`config.mk`:
```
export PLATFORM = asap7
export DESIGN_NAME = demux_sequencer
export DESIGN_NICKNAME = d
export VERILOG_FILES = /design/src/rtl/demux_sequencer.sv
export SDC_FILE = /design/constraint.sdc
export NUM_CORES = 1
export LEC_CHECK = 0
export BUFFER_PORTS_ARGS = -buffer_cell BUFx2_ASAP7_75t_R
export CORE_MARGIN = 1
export CORE_UTILIZATION = 30
export CORNER = TC
export CTS_CLUSTER_SIZE = 40
export DETAILED_ROUTE_END_ITERATION = 7
export HOLD_SLACK_MARGIN = 5.0
export SLEW_MARGIN = 5
export SYNTH_ARGS = -nofsm -noshare
export SYNTH_HDL_FRONTEND = slang
export SYNTH_SLANG_ARGS = --single-unit
```
`constraint.sdc`:
```
# times in ps, capacitances in fF
create_clock -name clk -period 220 [get_ports clk]
set_clock_uncertainty 5 [all_clocks]
set_input_delay 44 -clock clk [delete_from_list [all_inputs] [get_ports clk]]
set_output_delay 44 -clock clk [all_outputs]
set_load 3 [all_outputs]
```
`src/rtl/demux_sequencer.sv`:
```
// demux_sequencer: hands one accepted bit at a time to a 4-way demux, holding it for HOLD_CYCLES cycles.
// Per-channel saturating delivery counters are built only when DEMUX_SEQUENCER_COUNT_EN is defined.
module demux_sequencer #(
    parameter int HOLD_CYCLES = 2
) (
    input  logic        clk,
    input  logic        rst_n,
    input  logic        in_valid,
    output logic        in_ready,
    input  logic        in_data,
    input  logic [1:0]  in_dest,
    input  logic        auto_rr,
    input  logic        cnt_clr,
    output logic        dm_in,
    output logic [1:0]  dm_sel,
    output logic        dm_strobe,
    output logic [31:0] cnt
);

    typedef enum logic [1:0] {
        IDLE  = 2'd0,
        DRIVE = 2'd1,
        GAP   = 2'd2
    } state_t;

    localparam logic [3:0] HOLD_LAST = 4'(HOLD_CYCLES - 1);

    state_t     state_q;
    logic [3:0] hold_q;
    logic [1:0] ptr_q;
    logic       in_ready_q;
    logic       dm_in_q;
    logic [1:0] dm_sel_q;
    logic       dm_strobe_q;
    logic       xfer_s;
    logic [1:0] dest_s;

    // Accept decode and destination choice for the current cycle
    always_comb begin
        xfer_s = 1'b0;
        dest_s = in_dest;
        if ((state_q == IDLE) && in_valid) begin
            xfer_s = 1'b1;
        end else begin
            xfer_s = 1'b0;
        end
        if (auto_rr) begin
            dest_s = ptr_q;
        end else begin
            dest_s = in_dest;
        end
    end

    // Sequencer FSM; every demux-facing output is a register
    always_ff @(posedge clk or negedge rst_n) begin
        if (!rst_n) begin
            state_q     <= IDLE;
            hold_q      <= 4'd0;
            ptr_q       <= 2'd0;
            in_ready_q  <= 1'b1;
            dm_in_q     <= 1'b0;
            dm_sel_q    <= 2'd0;
            dm_strobe_q <= 1'b0;
        end else begin
            case (state_q)
                IDLE: begin
                    if (xfer_s) begin
                        state_q     <= DRIVE;
                        hold_q      <= HOLD_LAST;
                        in_ready_q  <= 1'b0;
                        dm_in_q     <= in_data;
                        dm_sel_q    <= dest_s;
                        dm_strobe_q <= 1'b1;
                        if (auto_rr) begin
                            ptr_q <= ptr_q + 2'd1;
                        end
                    end
                end
                DRIVE: begin
                    if (hold_q == 4'd0) begin
                        state_q     <= GAP;
                        dm_in_q     <= 1'b0;
                        dm_strobe_q <= 1'b0;
                    end else begin
                        hold_q <= hold_q - 4'd1;
                    end
                end
                GAP: begin
                    state_q    <= IDLE;
                    in_ready_q <= 1'b1;
                end
                default: begin
                    // Unreachable encoding: fall back to a quiet IDLE
                    state_q     <= IDLE;
                    in_ready_q  <= 1'b1;
                    dm_in_q     <= 1'b0;
                    dm_strobe_q <= 1'b0;
                end
            endcase
        end
    end

    assign in_ready  = in_ready_q;
    assign dm_in     = dm_in_q;
    assign dm_sel    = dm_sel_q;
    assign dm_strobe = dm_strobe_q;

`ifdef DEMUX_SEQUENCER_COUNT_EN
    logic [3:0][7:0] cnt_q;
    logic [3:0][7:0] cnt_d;

    // Clear beats a coincident transfer; counts stick at 255
    always_comb begin
        cnt_d = cnt_q;
        if (cnt_clr) begin
            cnt_d = 32'd0;
        end else if (xfer_s && (cnt_q[dest_s] != 8'hFF)) begin
            cnt_d[dest_s] = cnt_q[dest_s] + 8'd1;
        end else begin
            cnt_d = cnt_q;
        end
    end

    // Delivery counter register
    always_ff @(posedge clk or negedge rst_n) begin
        if (!rst_n) begin
            cnt_q <= 32'd0;
        end else begin
            cnt_q <= cnt_d;
        end
    end

    assign cnt = cnt_q;
`else
    logic unused_cnt_clr_s;
    assign unused_cnt_clr_s = cnt_clr;
    assign cnt              = 32'd0;
`endif

endmodule

```
==> impl_summary.log, run 1 <==
INFO  metric p_leak = 8.55 nW
INFO  metric final_hold_viol_count = 0
INFO  metric grt-ovfl-total = 0
INFO  metric timing.critical_path.from_type = register
INFO  metric wl_m4 = approximately 36 um
INFO  metric clk_pin_slew = ~25 ps
INFO  metric drive_above_1_share = 28.6%
INFO  metric detailedRoute.firstPassIterationCount = 2
INFO  metric timing.final.max_slew_violations = 0
INFO  metric placement_rows = 23
INFO  metric placedCellCount = about 170
INFO  metric cts.root.buffer_cell = BUFx2_ASAP7_75t_R
INFO  metric timing.final.crit_share = between 90% and 100%
INFO  metric timing.slew.headroom = between 80% and 90%
INFO  metric port-buffer-count = 11
INFO  metric worstPathArrival = 242 ps
INFO  metric tritoncts.num_buffers = 3
INFO  metric route.layer.m2.wl = ~70 um
INFO  metric synth_cells = 100
INFO  metric timing.critical_path.from = state_q[1]$_DFFE_PN0P_
INFO  metric tritoncts_num_sinks = 13
INFO  metric layout-area-overhead-vs-synth = 19.7%
INFO  metric hold-worst-slack = roughly 11 ps
INFO  metric max_slew.worst_pin.slew = between 60 and 70 ps
INFO  metric synth_comb_area_leader = buffers and inverters
INFO  metric drv.max_cap_violation_count = 0
INFO  metric stdcell_area = approximately 15 um^2
INFO  metric post-cts-setup-buffers = 0
INFO  metric timing.critical_path.slowest_cell_delay = between 70 and 80 ps
INFO  metric synth-seq-cells = 13
INFO  metric gp_routability_congestion = between 0.4 and 0.5
INFO  metric grt_setup_unrepaired = no
INFO  metric yosysWarnings = 1
INFO  metric m3WireLength = 94 um
INFO  metric worst_path_max_delay_cell = DFFASRHQNx1_ASAP7_75t_R
INFO  metric highest_layer = M5
INFO  metric wire_per_inst = roughly 1.2 um
INFO  metric critPathMaxFanout = 9
INFO  metric cts.path.max_buffers = 2
INFO  metric worst_path_dominant_cell_family = flip-flops
INFO  metric yosys.cell_types.count = 26
INFO  metric maxClockFrequency = 4.77 GHz
INFO  metric synthesized_area_fraction_occupied_by_and_or_nand_nor_cells = around 21%
INFO  metric power.density_cell_area = roughly 23000 mW/mm^2
INFO  metric cp.buffers_inverters = 1
INFO  metric post_layout_cell_count = between 150 and 200
INFO  metric finalSetupViolCount = 0
INFO  metric worst_ep_required_time = 252 ps
INFO  metric series_of_cell_instances_along_the_critical_path = BUFx3 -> NAND3x2 -> OA211x2 -> OR3x1
INFO  metric outcome = completed
INFO  metric ir_drop = around 4.9 mV
INFO  metric cts_tree = done
INFO  metric setup_total_negative_slack = 0 ps
INFO  metric detailed_place_hpwl = 182 um
INFO  metric synth-xor-area-share = 1.40%
INFO  metric routed-via-count = between 800 and 900
INFO  metric detail-route-antenna-nets = 0
INFO  metric post_dp_cell_area = between 10 and 15 um^2
INFO  metric top_level_ports = 45
INFO  metric criticalPathCategory = register to register
INFO  metric synth_area = 12.5 um^2
INFO  metric num_antenna_cells = 0
INFO  metric clkLatencyLatePin = 42 ps
INFO  metric synth-compound-area-share = 13.0%
INFO  metric core = ~40 um^2
INFO  metric worst_hold_path_type = input pin to asynchronous set/reset pin
INFO  metric syn_avg_cell_area = 0.125 um^2
INFO  metric starting_density = between 30% and 40%
INFO  metric dieWidth = 8.46 um
INFO  metric finish.net_count = ~140
INFO  metric worst_setup_path_end_kind = register
INFO  metric grt_pass1_wl = 348 um
INFO  metric die_h = roughly 8.5 um
INFO  metric synth-adder-area-share = 0%
INFO  metric initialDrtViolationCount = 6
INFO  metric avgViaCountPerCell = ~4.5
INFO  metric yosysSeqAreaShare = between 30% and 40%
INFO  metric period_needed = between 200 and 250 ps
INFO  metric cts-htree-levels = 1
INFO  metric die_area = ~72 um^2
INFO  metric drt-total-wl = ~220 um
INFO  metric final_core_util = between 30% and 40%
INFO  metric r2r-start = state_q[1]$_DFFE_PN0P_
INFO  metric grt_max_degree = 14
INFO  metric grtUsageTotal = 4.01%
INFO  metric first_global_vias = 844
INFO  metric remaining_drc_errors = 0
-- final cells by class --
cell class                      count  area [um^2]
Fill cell                         230         24.9
Sequential cell                    13         4.93
Clock buffer                        4        0.292
Timing Repair Buffer               20         1.57
Tap cell                           46         1.34
Tie cell                           45         1.97
Multi-Input combinational cell     40         4.40
Inverter                           11        0.481
-- power by group --
part / switching, mW / leakage [nW] / internal (mW) / total, mW
registers: 0.0231 / 2.18 / 0.101 / 0.124
clock network: 0.0230 / 0.273 / 0.0185 / 0.0415
logic: 0.103 / 6.10 / 0.0837 / 0.186
-- metrics by stage --
| stage | total power [mW] | setup WS (ps) |
|---|---|---|
| 6_report | 0.351 | 10.4 |
| 4_1_cts | 0.353 | 10.2 |
| 2_1_floorplan | 0.282 | 17.8 |
| 5_1_grt | 0.365 | 4.46 |
| 3_3_place_gp | 0.310 | 11.7 |
| 3_5_place_dp | 0.311 | 11.6 |
-- routing by layer --
layer | vias up | GRT usage [%]
M5 | 0 | 2.84
M4 | 23 | 3.06
M1 | 307 | -
M7 | - | 0
M2 | 419 | 6.33
M6 | 0 | 0
M3 | 60 | 7.78
-- registers in the layout, summed over array words and instances (netlist names) --
signal and flops:
hold_q 4, ptr_q 2, state_q 2, in_ready 1, dm_in 1, dm_strobe 1
dm_sel 2
-- cells in the mapped netlist (all sizes together) --
cell type	n	share of area, %
OA211	1	0.93
OAI21	2	1.9
AOI22	2	2.3
NAND3	1	2.3
OR3	2	1.4
AOI21	1	0.93
OR4	1	0.81
OA21	3	2.4
XNOR2	1	1.4
BUF	34	21
INV	11	3.8
AO21	2	1.4
NAND2	5	3.5
NOR2	2	1.4
OR2	1	0.70
AND5	1	0.93
AND3	5	3.7
AND2	5	3.5
TIEHI	1	0.35
AND4	3	2.4
DFFASRHQN	13	39
AOI211	1	1.4
OA31	1	1.7
TIELO	1	0.35
-- cells by family after synthesis --
group | count (synthesis)
AOI/OAI and AO/OA | 13
other | 2
xor gates and xnor gates | 1
DFF | 13
buffers and inverters | 45
and+or+nand+nor | 26
-- cell usage in the layout, fill, tap and decap left out, types with 5 or more instances in the layout --
| cell type | n |
|---|---|
| TIELOx1_ASAP7_75t_R | 32 |
| BUFx2_ASAP7_75t_R | 16 |
| DFFASRHQNx1_ASAP7_75t_R | 13 |
| TIEHIx1_ASAP7_75t_R | 13 |
| INVx1_ASAP7_75t_R | 11 |
| BUFx3_ASAP7_75t_R | 8 |
| NAND2x1_ASAP7_75t_R | 5 |
| AND2x2_ASAP7_75t_R | 5 |
-- final timing paths --
path	end	slack [ps]	depth (start not counted)
hold / removal	dm_sel[1]$_DFFE_PN0P_	11	2
setup reg to reg	hold_q[1]$_DFFE_PN0P_	10	4
hold reg to reg	ptr_q[1]$_DFFE_PN0P_	55	1
min in group clk	dm_in$_DFFE_PN0P_	30	4
setup / recovery	hold_q[1]$_DFFE_PN0P_	10	4
max in group asynchronous	in_ready$_DFFE_PN1P_	161	2
-- timing repair --
item | 4_1_cts | 5_1_grt
resized for setup | 0 | 0
hold endpoints to repair | 13 | 0
hold buffers | 1 | 0
No activity file was read; power rests on OpenSTA's default activity.
==> run 2, diff against run 1 <==
==> constraint.sdc (replaced) <==
# times in ps, capacitances in fF
create_clock -name clk -period 220 [get_ports clk]
set_clock_uncertainty 5 [all_clocks]
set_input_delay 22 -clock clk [delete_from_list [all_inputs] [get_ports clk]]
set_output_delay 22 -clock clk [all_outputs]
set_load 3 [all_outputs]
==> impl_summary.log, run 2 (synthesized netlist as in run 1, its figures left out) <==
INFO  metric largest_register_ffs = 4 (unchanged)
INFO  metric cts.path.max_buffers = 2 (unchanged)
INFO  metric placedCellCount = 174 (unchanged)
INFO  metric ir_drop = 4.25 mV (-13%)
INFO  metric worst_hold_path_type = input pin to asynchronous set/reset pin
INFO  metric timing.final.max_slew_violations = 0 (unchanged)
INFO  metric port-buffer-count = 11 (unchanged)
INFO  metric tritoncts.num_buffers = 3 (unchanged)
INFO  metric power.share.sequential = 35.0% (-0.2 points)
INFO  metric post_layout_cell_count = 180 (+0.56%)
INFO  metric placement_rows = 23 (unchanged)
INFO  metric grt_pass1_wl = 334 um (-4.0%)
INFO  metric cts.root.buffer_cell = BUFx2_ASAP7_75t_R
INFO  metric grtUsageTotal = 3.77% (-0.24 points)
INFO  metric drv.max_cap_violation_count = 0 (unchanged)
INFO  metric remaining_drc_errors = 0 (unchanged)
INFO  metric outcome = completed
INFO  metric worstPathArrival = 225 ps (-17 ps)
INFO  metric largest_register_by_flop_count = hold_q
INFO  metric clk_pin_slew = 24 ps (about the same)
INFO  metric setup_total_negative_slack = 0 ps (unchanged)
INFO  metric power_frac_clock = 11.7% (about the same)
INFO  metric finish.net_count = 143 (+0.70%)
INFO  metric worst-r2r-setup-slack = 15 ps (+5 ps)
INFO  metric detailedRoute.firstPassIterationCount = 3 (+1)
INFO  metric finalSetupViolCount = 0 (unchanged)
INFO  metric hold-worst-slack = 4.86 ps (-6.18 ps)
INFO  metric top_level_ports = 45 (unchanged)
INFO  metric worst_ep_required_time = 240 ps (-12 ps)
INFO  metric period_needed = 205 ps (-5.05 ps)
INFO  metric grt_setup_unrepaired = no
INFO  metric timing.critical_path.from_type = register
INFO  metric detailed_place_hpwl = 173 um (-4.9%)
INFO  metric wire_per_inst = 1.18 um (-5.5%)
INFO  metric grt-ovfl-total = 0 (unchanged)
INFO  metric tritoncts_num_sinks = 13 (unchanged)
INFO  metric sw_frac_of_total = 42.1% (-0.25 points)
INFO  metric gp_routability_congestion = 0.473 (+1.4%)
INFO  metric worst_setup_path_end_kind = register
INFO  metric routed-via-count = 796 (-1.6%)
INFO  metric power.density_cell_area = 23300 mW/mm^2 (-0.81%)
INFO  metric die_h = 8.46 um (unchanged)
INFO  metric critPathMaxFanout = 5 (-4)
INFO  metric starting_density = 31.4% (unchanged)
INFO  metric maxClockFrequency = 4.89 GHz (+2.5%)
INFO  metric cts_tree = done
INFO  metric drive_above_1_share = 29.1% (+0.53 points)
INFO  metric p_leak = 8.62 nW (+0.80%)
INFO  metric clkLatencyLatePin = 41 ps (about the same)
INFO  metric nFillCells = 217 (-5.7%)
INFO  metric layout-area-overhead-vs-synth = 20.3%
INFO  metric internal_power = 203 uW (+0.12%)
INFO  metric die_area = 71.6 um^2 (unchanged)
INFO  metric drt-total-wl = 212 um (-4.9%)
INFO  metric timing.slew.headroom = 80.7% (-0.17 points)
INFO  metric dieWidth = 8.46 um (unchanged)
INFO  metric cts-htree-levels = 1 (unchanged)
INFO  metric final_hold_viol_count = 0 (unchanged)
INFO  metric grt_max_degree = 14 (unchanged)
INFO  metric layout.cells.most_common_list = TIELOx1_ASAP7_75t_R (32), BUFx2_ASAP7_75t_R (17), DFFASRHQNx1_ASAP7_75t_R (13), TIEHIx1_ASAP7_75t_R (13), INVx1_ASAP7_75t_R (11)
INFO  metric avgViaCountPerCell = 4.42 (-2.2%)
INFO  metric share_comb_of_total_power = 53.3% (+0.3 points)
INFO  metric max_slew.worst_pin.slew = 61.8 ps (+0.538 ps)
INFO  metric detail-route-antenna-nets = 0 (unchanged)
INFO  metric cts-resized-gates = 0 (unchanged)
INFO  metric core = 39.9 um^2 (unchanged)
INFO  metric criticalPathCategory = register to register
INFO  metric leading_cell_type_in_the_layout_fill_and_taps_excluded = TIELOx1_ASAP7_75t_R
INFO  metric timing.final.crit_share = 93.0% (-2.3 points)
INFO  metric net-switching-power = 147 uW (-0.92%)
INFO  metric initialDrtViolationCount = 13 (+7)
INFO  metric first_global_vias = 823 (-2.5%)
INFO  metric num_antenna_cells = 0 (unchanged)
-- run 2: cell types whose count changed in the layout (fill, tap and decap cells not counted), sizes merged --
cell | before | now
BUF | 24 | 25
-- run 2: power groups by stage --
stage | sequential (mW) | combinational, mW | clock, mW
floorplan | 0.121 | 0.161 | 0
global placement | 0.125 | 0.184 | 0
detailed placement | 0.125 | 0.186 | 0
CTS | 0.123 | 0.187 | 0.0418
global route | 0.125 | 0.195 | 0.0445
finish | 0.123 | 0.187 | 0.0409
-- run 2: worst paths after layout --
path / end / startpoint / cells past startpoint
setup / recovery: dm_strobe$_DFFE_PN0P_ / state_q[0]$_DFFE_PN0P_ / 3
hold / removal: hold_q[2]$_DFFE_PN0P_ / rst_n / 3
setup reg to reg: dm_strobe$_DFFE_PN0P_ / state_q[0]$_DFFE_PN0P_ / 3
hold reg to reg: ptr_q[1]$_DFFE_PN0P_ / ptr_q[1]$_DFFE_PN0P_ / 1
max in group asynchronous: in_ready$_DFFE_PN1P_ / rst_n / 3
min in group clk: dm_in$_DFFE_PN0P_ / in_data / 4
-- run 2: area by class of cell --
class | instances | area, um^2 | area share [%]
clock buffers | 4 | 0.292 | 1.94
inverters | 11 | 0.481 | 3.19
multi-input cells | 40 | 4.40 | 29.2
flip-flops and latches | 13 | 4.93 | 32.7
well taps | 46 | 1.34 | 8.91
tie cells | 45 | 1.97 | 13.1
repair buffers | 21 | 1.65 | 10.9
-- run 2: worst max-delay path: stages (launching register included) --
cell and delay (ps):
DFFASRHQNx1_ASAP7_75t_R 84, BUFx3_ASAP7_75t_R 32, OR3x1_ASAP7_75t_R 44, AOI22x1_ASAP7_75t_R 21
-- run 2: repair_timing --
action	CTS	global route
setup buffers	0	0
hold buffers	2	0
endpoints found under the hold margin	13	0
-- run 2: routing by layer --
metal | global-route usage [%] | wire length (um)
M7 | 0 | 0
M6 | 0 | 0
M5 | 2.27 | 19
M4 | 3.30 | 34
M3 | 6.76 | 88
M2 | 6.54 | 69
-- run 2: stage by stage --
step	area [um^2]	total power, mW	utilization, %	setup WS [ps]
2_1_floorplan	14.4	0.282	-	17.8
3_3_place_gp	14.6	0.310	36.6	11.8
3_5_place_dp	14.6	0.311	36.6	11.7
4_1_cts	15.1	0.352	37.7	15.5
5_1_grt	15.1	0.365	37.7	9.39
6_report	15.1	0.350	37.7	15.5
